<file path="config.mk">
export PLATFORM = ihp-sg13g2
export DESIGN_NAME = sdram_port_arbiter
export DESIGN_NICKNAME = d
export VERILOG_FILES = /design/src/rtl/sdram_port_arbiter.sv
export SDC_FILE = /design/constraint.sdc
export NUM_CORES = 1
export LEC_CHECK = 0
export ABC_AREA = 1
export BUFFER_PORTS_ARGS = -buffer_cell sg13g2_buf_2
export CORE_UTILIZATION = 46
export CTS_CLUSTER_DIAMETER = 200
export DETAILED_ROUTE_END_ITERATION = 7
export PLACE_DENSITY_LB_ADDON = 0.3
export SLEW_MARGIN = 30
export SYNTH_ARGS = -nofsm -noshare
export SYNTH_HDL_FRONTEND = slang
export SYNTH_SLANG_ARGS = --single-unit
</file>
<file path="constraint.sdc">
create_clock -name clk -period 1.9 [get_ports clk]
set_clock_uncertainty 0.1 [all_clocks]
set_input_delay 0.19 -clock clk [delete_from_list [all_inputs] [get_ports clk]]
set_output_delay 0.19 -clock clk [all_outputs]
set_load 0.005 [all_outputs]
</file>
<file path="src/rtl/sdram_port_arbiter.sv">
// rtl/sdram_port_arbiter.sv - round-robin two-client burst command arbiter for one sdram_core
module sdram_port_arbiter #(
  parameter int ADDR_W   = 24,
  parameter int NUM_W    = 10,
  parameter int DATA_W   = 16,
  parameter int WAIT_MAX = 1023
) (
  input  logic              clk,
  input  logic              rst_n,
  input  logic              c0_cmd_valid,
  output logic              c0_cmd_ready,
  input  logic              c0_cmd_wr,
  input  logic [ADDR_W-1:0] c0_cmd_addr,
  input  logic [NUM_W-1:0]  c0_cmd_num,
  input  logic [DATA_W-1:0] c0_wr_data,
  output logic              c0_wr_allow,
  output logic [DATA_W-1:0] c0_rd_data,
  output logic              c0_rd_valid,
  output logic              c0_done,
  output logic              c0_err,
  input  logic              c1_cmd_valid,
  output logic              c1_cmd_ready,
  input  logic              c1_cmd_wr,
  input  logic [ADDR_W-1:0] c1_cmd_addr,
  input  logic [NUM_W-1:0]  c1_cmd_num,
  input  logic [DATA_W-1:0] c1_wr_data,
  output logic              c1_wr_allow,
  output logic [DATA_W-1:0] c1_rd_data,
  output logic              c1_rd_valid,
  output logic              c1_done,
  output logic              c1_err,
  output logic              core_wr_request,
  output logic              core_rd_request,
  output logic [ADDR_W-1:0] core_wr_addr,
  output logic [ADDR_W-1:0] core_rd_addr,
  output logic [NUM_W-1:0]  core_wr_num,
  output logic [NUM_W-1:0]  core_rd_num,
  output logic [DATA_W-1:0] core_wr_data,
  input  logic              core_wr_allow,
  input  logic              core_rd_allow,
  input  logic [DATA_W-1:0] core_rd_data,
  input  logic              core_busy
);

  localparam int WC_W = $clog2(WAIT_MAX + 1);

  typedef enum logic [2:0] {S_IDLE, S_ISSUE, S_WAIT, S_RUN, S_DONE} state_t;

  state_t            state;
  logic              owner;
  logic              last_served;
  logic              wr_q;
  logic              dir_err;
  logic [ADDR_W-1:0] addr_q;
  logic [NUM_W-1:0]  num_q;
  logic [NUM_W-1:0]  beat;
  logic [WC_W-1:0]   wait_cnt;

  logic              any_valid;
  logic              grant;
  logic              sel_wr;
  logic [ADDR_W-1:0] sel_addr;
  logic [NUM_W-1:0]  sel_num;
  logic              active;
  logic              route_wr;
  logic              route_rd;
  logic              bad_dir;
  logic              dir_err_next;
  logic [NUM_W-1:0]  beat_next;
  logic              fin_err;

  // On a tie the client that was not served last wins.
  always_comb begin
    any_valid = c0_cmd_valid | c1_cmd_valid;
    grant     = (c0_cmd_valid && c1_cmd_valid) ? ~last_served : c1_cmd_valid;
    sel_wr    = grant ? c1_cmd_wr   : c0_cmd_wr;
    sel_addr  = grant ? c1_cmd_addr : c0_cmd_addr;
    sel_num   = grant ? c1_cmd_num  : c0_cmd_num;
  end

  always_comb begin
    active       = (state == S_WAIT) || (state == S_RUN);
    route_wr     = active && wr_q && core_wr_allow;
    route_rd     = active && !wr_q && core_rd_allow;
    bad_dir      = active && (wr_q ? core_rd_allow : core_wr_allow);
    dir_err_next = dir_err | bad_dir;
    beat_next    = ((route_wr || route_rd) && (beat != '1)) ? beat + 1'b1 : beat;
    fin_err      = dir_err_next | (beat_next != num_q);
  end

  assign c0_cmd_ready = (state == S_IDLE) && any_valid && !grant;
  assign c1_cmd_ready = (state == S_IDLE) && any_valid && grant;
  assign c0_wr_allow  = route_wr && !owner;
  assign c1_wr_allow  = route_wr && owner;
  assign c0_rd_valid  = route_rd && !owner;
  assign c1_rd_valid  = route_rd && owner;
  assign c0_rd_data   = core_rd_data;
  assign c1_rd_data   = core_rd_data;
  assign core_wr_data = owner ? c1_wr_data : c0_wr_data;
  assign core_wr_addr = addr_q;
  assign core_rd_addr = addr_q;
  assign core_wr_num  = num_q;
  assign core_rd_num  = num_q;

  always_ff @(posedge clk or negedge rst_n) begin
    if (!rst_n) begin
      state           <= S_IDLE;
      owner           <= 1'b0;
      last_served     <= 1'b1;
      wr_q            <= 1'b0;
      dir_err         <= 1'b0;
      addr_q          <= '0;
      num_q           <= '0;
      beat            <= '0;
      wait_cnt        <= '0;
      core_wr_request <= 1'b0;
      core_rd_request <= 1'b0;
      c0_done         <= 1'b0;
      c1_done         <= 1'b0;
      c0_err          <= 1'b0;
      c1_err          <= 1'b0;
    end else begin
      core_wr_request <= 1'b0;
      core_rd_request <= 1'b0;
      c0_done         <= 1'b0;
      c1_done         <= 1'b0;
      c0_err          <= 1'b0;
      c1_err          <= 1'b0;
      if (active) begin
        beat    <= beat_next;
        dir_err <= dir_err_next;
      end
      unique case (state)
        S_IDLE: begin
          if (any_valid) begin
            owner    <= grant;
            wr_q     <= sel_wr;
            addr_q   <= sel_addr;
            num_q    <= sel_num;
            beat     <= '0;
            dir_err  <= 1'b0;
            wait_cnt <= '0;
            // Zero-length bursts never touch the core.
            if (sel_num == '0) begin
              state   <= S_DONE;
              c0_done <= ~grant;
              c1_done <= grant;
            end else begin
              state           <= S_ISSUE;
              core_wr_request <= sel_wr;
              core_rd_request <= ~sel_wr;
            end
          end
        end
        S_ISSUE: begin
          state    <= S_WAIT;
          wait_cnt <= WC_W'(1);
        end
        S_WAIT: begin
          if (core_busy) begin
            state <= S_RUN;
          end else if (wait_cnt == WC_W'(WAIT_MAX)) begin
            state   <= S_DONE;
            c0_done <= ~owner;
            c1_done <= owner;
            c0_err  <= ~owner;
            c1_err  <= owner;
          end else begin
            wait_cnt <= wait_cnt + 1'b1;
          end
        end
        S_RUN: begin
          if (!core_busy) begin
            state   <= S_DONE;
            c0_done <= ~owner;
            c1_done <= owner;
            c0_err  <= ~owner & fin_err;
            c1_err  <= owner & fin_err;
          end
        end
        S_DONE: begin
          state       <= S_IDLE;
          last_served <= owner;
        end
        default: state <= S_IDLE;
      endcase
    end
  end

endmodule
</file>
* Word-level counts from Yosys, hierarchy flattened
Index checks and enable logic that the tools add are counted.
W data, S select, Z words.
** Cells by class
- Add/subtract/negate cells :: 2
- Multiply operators :: 0
- Divide/modulo/power cells :: 0
- Magnitude comparators :: 0
- Equal/unequal tests :: 12
- Shifts and indexed selects :: 0
- Multiplexer cells :: 45
- Bitwise logic cells :: 9
- Reductions and logical operators :: 25
** Operators by type and width (number)
- $mux W10 :: 8
- $pmux W10 S3 :: 1
- $mux W1 :: 24
- $mux W24 :: 1
- $add A10 B1 Y10 const B :: 2
- $mux W16 :: 1
- $mux W3 :: 5
- $logic_and A1 B1 Y1 :: 14
- $pmux W3 S4 :: 1
- $eq A10 B10 Y1 const B :: 1
- $logic_not A10 Y1 :: 1
- $ne A10 B10 Y1 :: 1
- $ne A10 B10 Y1 const B :: 1
- $ne A2 B2 Y1 const B :: 4
- $eq A3 B2 Y1 const B :: 2
- $pmux W1 S3 :: 2
- $not A1 Y1 :: 4
- $pmux W1 S2 :: 2
- $reduce_and A4 Y1 :: 1
- $eq A3 B1 Y1 const B :: 1
- $eq A3 B3 Y1 const B :: 1
- $logic_not A1 Y1 :: 3
- $logic_not A3 Y1 :: 1
- $ne A3 B2 Y1 const B :: 1
- 6 further kinds :: 10
** Storage, ports and cells
- Register bits after elaboration :: 67
- Bits in latches :: 0
- RAM bits :: 0
- Memory bits (read-only) :: 0
- Input port bits :: 125
- Output and inout bits :: 128
- Logic and storage cells :: 108
- Memories kept :: 0

* Logic depth before layout (Yosys ltp)
Gate-level depths: netlist (run 1).
- Word-level depth :: 12
- Gate-level depth with buffers :: 14
- Mapped depth without buffers :: 14

* Least setup slack after synthesis (run 1)
No wires, ideal clock.
- Kind :: register to register
- From :: reg state[1]
- To :: reg c0_err
- Setup time :: 0.125 ns
- Data arrival time :: 1.236 ns
- Data required time :: 1.675 ns
- Setup slack :: 0.439 ns
- Cell stages (with the launch flop) :: 13
- Buffers on the path :: 0
- Period minus slack after synthesis :: 1.461 ns
- Cells stage by stage :: dfrbpq_1 > inv_4 > nor2_2 > nand3_1 > nand2_2 > nand3_1 > nor2_2 > nand3_1 > nand2_1 > nand2_2 > xnor2_1 > nor2_2 > a21oi_1
** On the way
- Longest elaborated chain between the ends :: 12
- Elaborated cells on any way between the ends :: 17
- Those cells by class :: 3 x eq/ne; 3 x mux; 3 x bitwise; 8 x reduce/logical
** Ends and longest elaborated chain
- start: declaration :: RTL line 49 : state_t state;
- start signal: assignment :: RTL line 107 : state <= S_IDLE;
- start signal: assignment :: RTL line 145 : state <= S_DONE;
- start signal: assignment :: RTL line 149 : state <= S_ISSUE;
- $eq A3 B2 Y1 :: RTL line 82, 133
- $logic_or A1 B1 Y1 :: RTL line 82 : active = (state == S_WAIT) || (state == S_RUN);
- $logic_and A1 B1 Y1, on equally long branches (2 in a row) :: RTL line 83, 84
- $logic_or A1 B1 Y1 :: RTL line 87 : beat_next = ((route_wr || route_rd) && (beat != '1)) ? beat + 1'b1 : beat;
- $logic_and A1 B1 Y1 :: RTL line 87
- $mux W10 :: RTL line 87
- $ne A10 B10 Y1 :: RTL line 88 : fin_err = dir_err_next | (beat_next != num_q);
- $or A1 B1 Y1 :: RTL line 88
- $and A1 B1 Y1 :: RTL line 177 : c0_err <= ~owner & fin_err;
- $mux W1 :: RTL line 173 : if (!core_busy) begin
- $pmux W1 S2 (*) :: RTL line 133 : unique case (state)
- end signal: assignment :: RTL line 166 : c0_err <= ~owner;
- end signal: assignment :: RTL line 177
- end: declaration :: RTL line 20 : output logic c0_err,
Mark *: on every way between the ends. The rest lies on a longest branch, timed or not.
A chain may end at the register's enable or synchronous reset.

* Final worst setup path (run 1)
- From :: reg state[2]
- To :: reg addr_q[5] (netlist: core_rd_addr[5])
** On the way
- Longest elaborated chain between the ends :: 2
** Ends and longest elaborated chain
- $logic_not A3 Y1 :: RTL line 133
- $reduce_and A2 Y1 (no source line)
- end signal: assignment :: RTL line 138 : addr_q <= sel_addr;
- end: declaration :: RTL line 54 : logic [ADDR_W-1:0] addr_q;
No other way between the ends.

==> flow_summary.yaml, run 1 <==
sta:
  slew_headroom_pct: 89.06
  fin_tns_setup_ns: 0
  fmax_mhz: 566.6
  worstMarginPinSlew_ns: 0.2743
  drv_fanout: 1
  finalHoldViolations: 0
  report.final.slew_viol_count: 0
  rsz0062_at_grt: "false"
  fin_crit_ns: 1.765
  setup_viol: 0
  period_share_pct: 92.88
cts:
  clockRootBuffer: "buf_4"
  path_clk_slew_ns: 0.03
  cts_tree: "done"
  cts_sinks: 67
  clk_latency_ns: 0.33
  htreeDepth: 4
  clockBufferDepth: 2
  numCtsBuffers: 17
power_and_ir_drop:
  power_density_nw_per_um2: 627.2
  total_power_w: 0.006260
  leakage_nw: 401.5
  peakVddDrop_mv: 9.380
yosys:
  ys_warn_count: 1
  synth_area_leader_cell: "dfrbpq_1"
  yosysSeqAreaShare_pct: 46.20
  synthesis.area_um2: 7105
  synth_area_leaders: "dfrbpq_1, buf_1, nand2_1, a21oi_1, inv_1"
  syn_area_per_cell_um2: 13.66
  synth_top_area_share_pct: 46.20
  ys_types: 26
  ys_seq_elements: 67
  syn_nets: 645
  synthCells: 520
route:
  routed-via-count: 4180
  drtPass1Iterations: 4
  wl_metal2_um: 9986
  ant_nets: 0
  viasPerCell: 5.464
  route.metal3.wl_um: 8517
  drt_iter0_drc: 266
  drt-total-wl_um: 19180
  drc: 0
  top_layer_used: "Metal5"
  dr_wl_metal4_um: 658
  wl_per_cell_um: 25.07
cells_and_area:
  stdcell_count: 765
  drive_above_1_share_pct: 31.50
  final_common_cell: "buf_2"
  area_growth_pct: 40.47
  antenna_cells: 0
  nNetsFinal: 879
  final_cell_mix: "buf_2, inv_1, nand2_1"
floorplanning:
  fp.dieArea_um2: 25370
  dieWidth_um: 159.3
  coreArea_um2: 14980
  die-height_um: 159.3
  pin_count: 253
  rows: 32
  tap-cell-count: 0
  start_util_pct: 47.43
grt:
  grt_pass1_vias: 4211
  groute.usage.overall_pct: 10.00
  antenna_found_initial: 0
  grt_pass1_wl_um: 28950
  grt_overflow: 0
  grt_start_max_net_pins: 17
placement:
  port_buffers: 204
  dp.cells: 681
  dp_hpwl_um: 15070
  place_congestion: 0.6368
setup_path:
  reg2regPathDepth: 9
  r2r_slack_ns: 0.14
  crit_fanout: 6
  crit_type: "reg2reg"
  arrival_ns: 1.87
  worst_setup_path_start_kind: "register"
  r2r-start: "state[2]"
  cp_data_required_time_ns: 2.01
  r2r-end: "core_rd_addr[5]"
  cp-end-kind: "register"
run_status:
  violations: "max-fanout violations"
  status: "finished, violations left"
min_path:
  min-delay-path-class: "in2reg"
  hp-start: "c1_cmd_valid"
  holdPathStages: 3
  holdPathEnd: "state[1]"
job:
  cap_violations: 0
where the power goes:
| group | internal (W) | switching [W] |
|---|---|---|
| Combinational | 0.00126 | 0.00108 |
| Clock | 0.000653 | 0.000394 |
| Sequential | 0.00258 | 0.000282 |
what timing repair did:
item / 4_1_cts / 5_1_grt
endpoints found under the hold margin: 29 / 1
gates resized for setup: 0 / 3
hold buffers: 51 / 1
setup buffers: 0 / 2
endpoints found under the setup margin: 0 / 21
worst max path at each step:
stage	startpoint	cells after the start	slack [ns]	end
floorplan	state[1]	12	0.44	c0_err
global placement	c0_cmd_valid	12	0.25	c1_done
detailed placement	c0_cmd_valid	11	0.16	c1_done
CTS	state[2]	9	0.01	core_rd_addr[22]
global route	state[2]	9	0.0007	core_rd_addr[22]
finish	state[2]	9	0.14	core_rd_addr[5]
cells by family after synthesis:
family / count (synthesis) / share of synthesized area [%]
AOI/OAI and AO/OA: 96 / 12.99
xor gates and xnor gates: 5 / 1.022
muxes: 19 / 4.853
DFF: 67 / 46.20
buffers and inverters: 153 / 13.97
and+or+nand+nor: 180 / 20.97
state kept, by name, indices dropped and copies added (netlist names), 3 cells and up:
signal / cells
beat: 10
core_rd_addr: 24
wait_cnt: 10
core_rd_num: 10
state: 3
cells in the mapped netlist, drive strengths merged:
cell / count
a21o: 1
a21oi: 47
a22oi: 27
and2: 2
and4: 1
buf: 83
dfrbpq: 67
inv: 70
mux2: 19
nand2: 78
nand2b: 11
nand3: 22
nand3b: 1
nand4: 5
nor2: 46
nor2b: 2
nor3: 11
nor4: 1
o21ai: 21
xnor2: 4
xor2: 1
layer usage:
layer	up-vias	GRT usage, %
Metal1	2163	-
Metal2	1894	25.60
Metal3	120	15.53
Metal4	3	0.1066
Metal5	-	0
worst max-delay path, stage by stage (launching register included):
cell	delay, ns
dfrbpq_1	0.24
nor3_2	0.15
inv_1	0.11
a21oi_2	0.12
inv_2	0.09
buf_1	0.14
buf_1	0.13
a21oi_1	0.09
a22oi_1	0.07
dlygate4sd3_1	0.40
stage by stage:
stage / utilization (%) / instance area [µm²] / setup slack (ns) / hold WS [ns]
final: 66.63 / 9981 / 0.1352 / 0.02059
after global routing: 66.63 / 9981 / 0.0006719 / 0.01894
after CTS: 66.33 / 9936 / 0.01291 / 0.003248
after detailed placement: 57.68 / 8640 / 0.1585 / 0.1885
after global placement: 57.68 / 8640 / 0.2474 / 0.1849
after floorplan: - / 7105 / 0.4392 / 0.1696
layout make-up:
cell class                 instances  area [µm²]
clock inverter                    13       70.76
fill                             688        4999
sequential                        67        3282
multi-input combinational        300        2843
timing repair buffer             298        3005
clock buffer                      17       391.9
inverter                          70       388.3
Note: power is estimated with default switching activity, not from simulation.
==> run 2, diff against run 1 <==
RECOVER_POWER = 100   (was default)
==> run 2 against run 1 <==
Compared with the run above: core utilization fell by 0.91 points; design area shrank 1.4%; largest power group unchanged; the run still ends with max-fanout violations unresolved; hold slack better by 0.0031 ns; sequential power is essentially flat; flip-flop and latch count unchanged.
==> flow_summary.yaml, run 2 (synthesis gave the netlist of run 1 again) <==
floorplanning:
  coreArea_um2: 14980
  rows: 32
  die-height_um: 159.3
  pin_count: 253
  tap-cell-count: 0
  dieWidth_um: 159.3
  fp.dieArea_um2: 25370
  start_util_pct: 47.43
sta:
  drv_fanout: 1
  fin_tns_setup_ns: 0
  rsz0062_at_grt: "false"
  worstMarginPinSlew_ns: 0.2755
  setup_viol: 0
  period_share_pct: 92.67
  fin_crit_ns: 1.761
  finalHoldViolations: 0
  slew_headroom_pct: 89.01
  report.final.slew_viol_count: 0
  fmax_mhz: 568.0
power_and_ir_drop:
  power.share.clock_pct: 17.2
  peakVddDrop_mv: 9.327
  netSwitchingFraction_pct: 28.47
  switchingPower_w: 0.001736
  p_comb_share_pct: 36.0
  seqPwrFrac_pct: 46.8
  p_int_w: 0.004362
  power_density_nw_per_um2: 619.5
  leakage_nw: 398.2
cells_and_area:
  final_cell_mix: "buf_2, buf_1, inv_1"
  antenna_cells: 0
  largest_reg_flops: 24
  finish.utilization_pct: 65.72
  area_growth_pct: 38.56
  nNetsFinal: 879
  final_common_cell: "buf_2"
  drive_above_1_share_pct: 21.70
cts:
  clockRootBuffer: "buf_4"
  path_clk_slew_ns: 0.03
  clk_latency_ns: 0.33
  cts_sinks: 67
  numCtsBuffers: 17
  cts_tree: "done"
  htreeDepth: 4
  clockBufferDepth: 2
setup_path:
  path_buf_inv: 5
  crit_type: "reg2reg"
  cp_top_family: "buffers and inverters"
  cp_data_required_time_ns: 2.00
  crit_fanout: 6
  arrival_ns: 1.87
  slowest_stage: "dlygate4sd3_1"
  max_stage_delay_ns: 0.40
  cp_cell_sequence: "nor3_2 -> inv_1 -> a21oi_2 -> inv_2 -> buf_1 -> buf_1 -> a21oi_1 -> a22oi_1 -> dlygate4sd3_1"
  cp-end-kind: "register"
  cpMostUsedCell: "buf_1"
  worst_setup_path_start_kind: "register"
run_status:
  violations: "max-fanout violations"
  status: "finished, violations left"
placement:
  port_buffers: 204
  dp_hpwl_um: 15070
  place_congestion: 0.6368
route:
  routed-via-count: 4136
  drtPass1Iterations: 4
  drc: 0
  drt_iter0_drc: 235
  ant_nets: 0
  wl_metal2_um: 9897
  dr_wl_metal4_um: 666
  route.metal3.wl_um: 8552
  drt-total-wl_um: 19120
  viasPerCell: 5.407
  wl_per_cell_um: 24.99
grt:
  grt_start_max_net_pins: 17
  grt_pass1_vias: 4211
  antenna_found_initial: 0
  grt_pass1_wl_um: 28950
  grt_overflow: 0
  groute.usage.overall_pct: 10.00
job:
  cap_violations: 0
min_path:
  min-delay-path-class: "in2reg"
[run 2: cell types whose count changed in the layout (fill, tap and decap cells not counted)]
| cell | before | now |
|---|---|---|
| buf_2 | 204 | 129 |
| buf_1 | 42 | 117 |
[run 2: cell type report]
cell class / instances / area (µm²)
sequential: 67 / 3282
clock inverter: 13 / 70.76
fill: 741 / 5135
inverter: 70 / 388.3
timing repair buffer: 298 / 2869
multi-input combinational: 300 / 2843
clock buffer: 17 / 391.9
[run 2: power by group through the flow]
stage                     clock (W)  sequential (W)  combinational (W)
final                       0.00105         0.00285            0.00220
after global routing        0.00113         0.00291            0.00244
after CTS                   0.00106         0.00286            0.00230
after detailed placement          0         0.00287            0.00196
after global placement            0         0.00286            0.00191
after floorplan                   0         0.00279            0.00114
[run 2: final timing paths]
path,endpoint,start,slack [ns],cells past startpoint
hold / removal,state[1],c1_cmd_valid,0.02,3
setup / recovery,core_rd_addr[5],state[2],0.14,9
setup reg to reg,core_rd_addr[5],state[2],0.14,9
hold reg to reg,wait_cnt[2],wait_cnt[2],0.20,2
max in group asynchronous,c0_err,rst_n,0.79,4
min in group asynchronous,core_rd_addr[13],rst_n,0.37,2
[run 2: worst min-delay path, stage by stage]
cell and delay, ns:
buf_2 0.07, nor3_1 0.08, a21oi_1 0.05
[run 2: repair_timing]
item	4_1_cts	5_1_grt
endpoints found under the setup margin	0	21
resized for setup	0	3
setup buffers	0	2
endpoints found under the hold margin	29	1
hold buffers	51	1
[run 2: through the flow]
step	hold slack [ns]	instances	area (µm²)	total power, W	setup slack (ns)
detailed placement	0.1885	681	8640	0.004824	0.1585
global placement	0.1849	681	8640	0.004772	0.2474
floorplan	0.1696	520	7105	0.003926	0.4392
global route	0.01897	765	9845	0.006482	0.0006741
finish	0.02374	765	9845	0.006099	0.1393
CTS	0.003248	762	9936	0.006217	0.01291
[run 2: per-layer routing]
metal   track usage, %  vias up  part of all wire, %
Metal1               -     2160                    -
Metal2           25.60     1852                   52
Metal3           15.53      124                   45
Metal4          0.1066        0                  3.5
Metal5               0        -                    0
==> run 3, diff against run 2 <==
CORE_UTILIZATION = 43   (was 46)
==> run 3 against run 2 <==
Compared with the run above: the flow still finishes with violations (max-fanout violations); total power grew 1.4%; clock power is essentially flat; non-clock buffer count grew 3; global-route usage shrank 0.59 points; sequential share of layout area is essentially flat; sequential power is essentially flat; core utilization shrank 4.1 points; design area grew 0.13%; critical endpoint is now core_rd_addr[22]; final cell count grew 0.39%; register-to-register slack is essentially flat; wire length shrank 0.57%.
==> flow_summary.yaml, run 3 (synthesis gave the netlist of run 1 again) <==
run_status:
  status: "finished, violations left"
  violations: "max-fanout violations"
setup_path:
  arrival_ns: 1.87
  cp-end-kind: "register"
  slowest_stage: "dlygate4sd3_1"
  max_stage_delay_ns: 0.40
  critPathLaunch: "state[1]"
  cp_data_required_time_ns: 2.01
  worst_setup_path_start_kind: "register"
  r2r-end: "core_rd_addr[22]"
  r2r_slack_ns: 0.14
  cp_cell_sequence: "nor3_2 -> inv_2 -> a21oi_1 -> inv_2 -> buf_1 -> buf_1 -> a21oi_1 -> a22oi_1 -> dlygate4sd3_1"
  crit_fanout: 7
  reg2regPathDepth: 9
  crit_type: "reg2reg"
  r2r-start: "state[1]"
route:
  drtPass1Iterations: 4
  drc: 0
  ant_nets: 0
  viasPerCell: 5.415
  routed-via-count: 4159
  drt-total-wl_um: 19010
  wl_per_cell_um: 24.75
  drt_iter0_drc: 208
power_and_ir_drop:
  netSwitchingFraction_pct: 28.23
  seqPwrFrac_pct: 46.2
  p_int_w: 0.004436
  leakage_nw: 451.3
  peakVddDrop_mv: 5.601
  switchingPower_w: 0.001745
  power_density_nw_per_um2: 627.1
  p_comb_share_pct: 36.7
  power.share.clock_pct: 17.1
floorplanning:
  pin_count: 253
  start_util_pct: 44.44
  dieWidth_um: 163.5
  tap-cell-count: 0
  rows: 33
  coreArea_um2: 15990
  die-height_um: 163.5
  fp.dieArea_um2: 26750
cts:
  cts_tree: "done"
  clk_latency_ns: 0.33
  numCtsBuffers: 17
  path_clk_slew_ns: 0.03
  cts_sinks: 67
  clockRootBuffer: "buf_4"
  htreeDepth: 4
  clockBufferDepth: 2
grt:
  grt_use_metal3_pct: 14.64
  top_usage_layer: "Metal2"
  grt_start_max_net_pins: 17
  grt_overflow: 0
  antenna_found_initial: 0
  use_metal4_pct: 0.2568
  grt_pass1_wl_um: 28380
  groute.usage.overall_pct: 9.410
  grt_pass1_vias: 4160
  gr-usage-metal2_pct: 23.75
job:
  cap_violations: 0
min_path:
  holdPathStages: 3
  min-delay-path-class: "in2reg"
  holdPathEnd: "state[1]"
  hp-start: "c1_cmd_valid"
sta:
  period_share_pct: 92.81
  finalHoldViolations: 0
  setup_viol: 0
  slew_headroom_pct: 88.75
  fin_crit_ns: 1.763
  report.final.slew_viol_count: 0
  hold_ws_ns: 0.01732
  worstMarginPinSlew_ns: 0.2820
  fmax_mhz: 567.1
  drv_fanout: 1
cells_and_area:
  final_cell_mix: "buf_2, buf_1, inv_1"
  finish.utilization_pct: 61.66
  nFillCells: 866
  drive_above_1_share_pct: 21.88
  antenna_cells: 0
  nNetsFinal: 882
  area_growth_pct: 38.74
  final_common_cell: "buf_2"
  largest_reg_flops: 24
placement:
  place_congestion: 0.6310
  dp_hpwl_um: 14880
  port_buffers: 204
run 3: cell types whose count changed in the layout (fill, tap and decap cells not counted):
cell	change
buf_1	+2
buf_2	+2
a21oi_1	+1
a21oi_2	-1
dlygate4sd3_1	-1
inv_1	-1
inv_2	+1
run 3: per-stage QoR:
| stage | cell area [µm²] | std cells | setup TNS, ns | setup slack [ns] | power [W] |
|---|---|---|---|---|---|
| final | 9858 | 768 | 0 | 0.1366 | 0.006182 |
| after floorplan | 7105 | 520 | 0 | 0.4392 | 0.003926 |
| after global placement | 8642 | 681 | 0 | 0.2370 | 0.004776 |
| after global routing | 9858 | 768 | -0.001353 | -0.001353 | 0.006558 |
| after CTS | 9937 | 762 | 0 | 0.07410 | 0.006306 |
| after detailed placement | 8642 | 681 | 0 | 0.1640 | 0.004823 |
run 3: layer usage:
| layer | vias up | routed length [µm] |
|---|---|---|
| Metal4 | 0 | 742 |
| Metal5 | - | 0 |
| Metal1 | 2165 | - |
| Metal3 | 117 | 8631 |
| Metal2 | 1877 | 9632 |
run 3: final cells by class:
type	count	area [µm²]	share of cell area, %
flip-flops and latches	67	3282	33.30
repair buffers	301	2885	29.27
multi-input cells	300	2838	28.79
clock buffers	17	391.9	3.976
inverters	70	390.1	3.957
clock inverters	13	70.76	0.7178
run 3: worst max-delay path by stage:
stage | to | depth (start not counted)
after floorplan | c0_err | 12
after detailed placement | c0_err | 12
after global routing | core_rd_addr[18] | 9
after global placement | c0_err | 13
after CTS | core_rd_addr[20] | 8
final | core_rd_addr[22] | 9
run 3: what timing repair did:
action	in CTS	in global routing
endpoints found under the hold margin	27	0
setup buffers	0	6
setup endpoints to repair	0	26
hold buffers	51	0
gates resized for setup	0	3
run 3: critical path: cells and delay by family, from the launching register on:
| kind | cells | cell delay, ns |
|---|---|---|
| buf+inv | 5 | 0.87 |
| simple gates | 1 | 0.16 |
| flops | 1 | 0.24 |
| compound gates | 3 | 0.28 |
run 3: power by group through the flow:
stage	Clock [W]	Combinational (W)	Sequential (W)
finish	0.00106	0.00227	0.00286
CTS	0.00108	0.00237	0.00286
global placement	0	0.00192	0.00285
detailed placement	0	0.00195	0.00287
global route	0.00115	0.00250	0.00291
floorplan	0	0.00114	0.00279
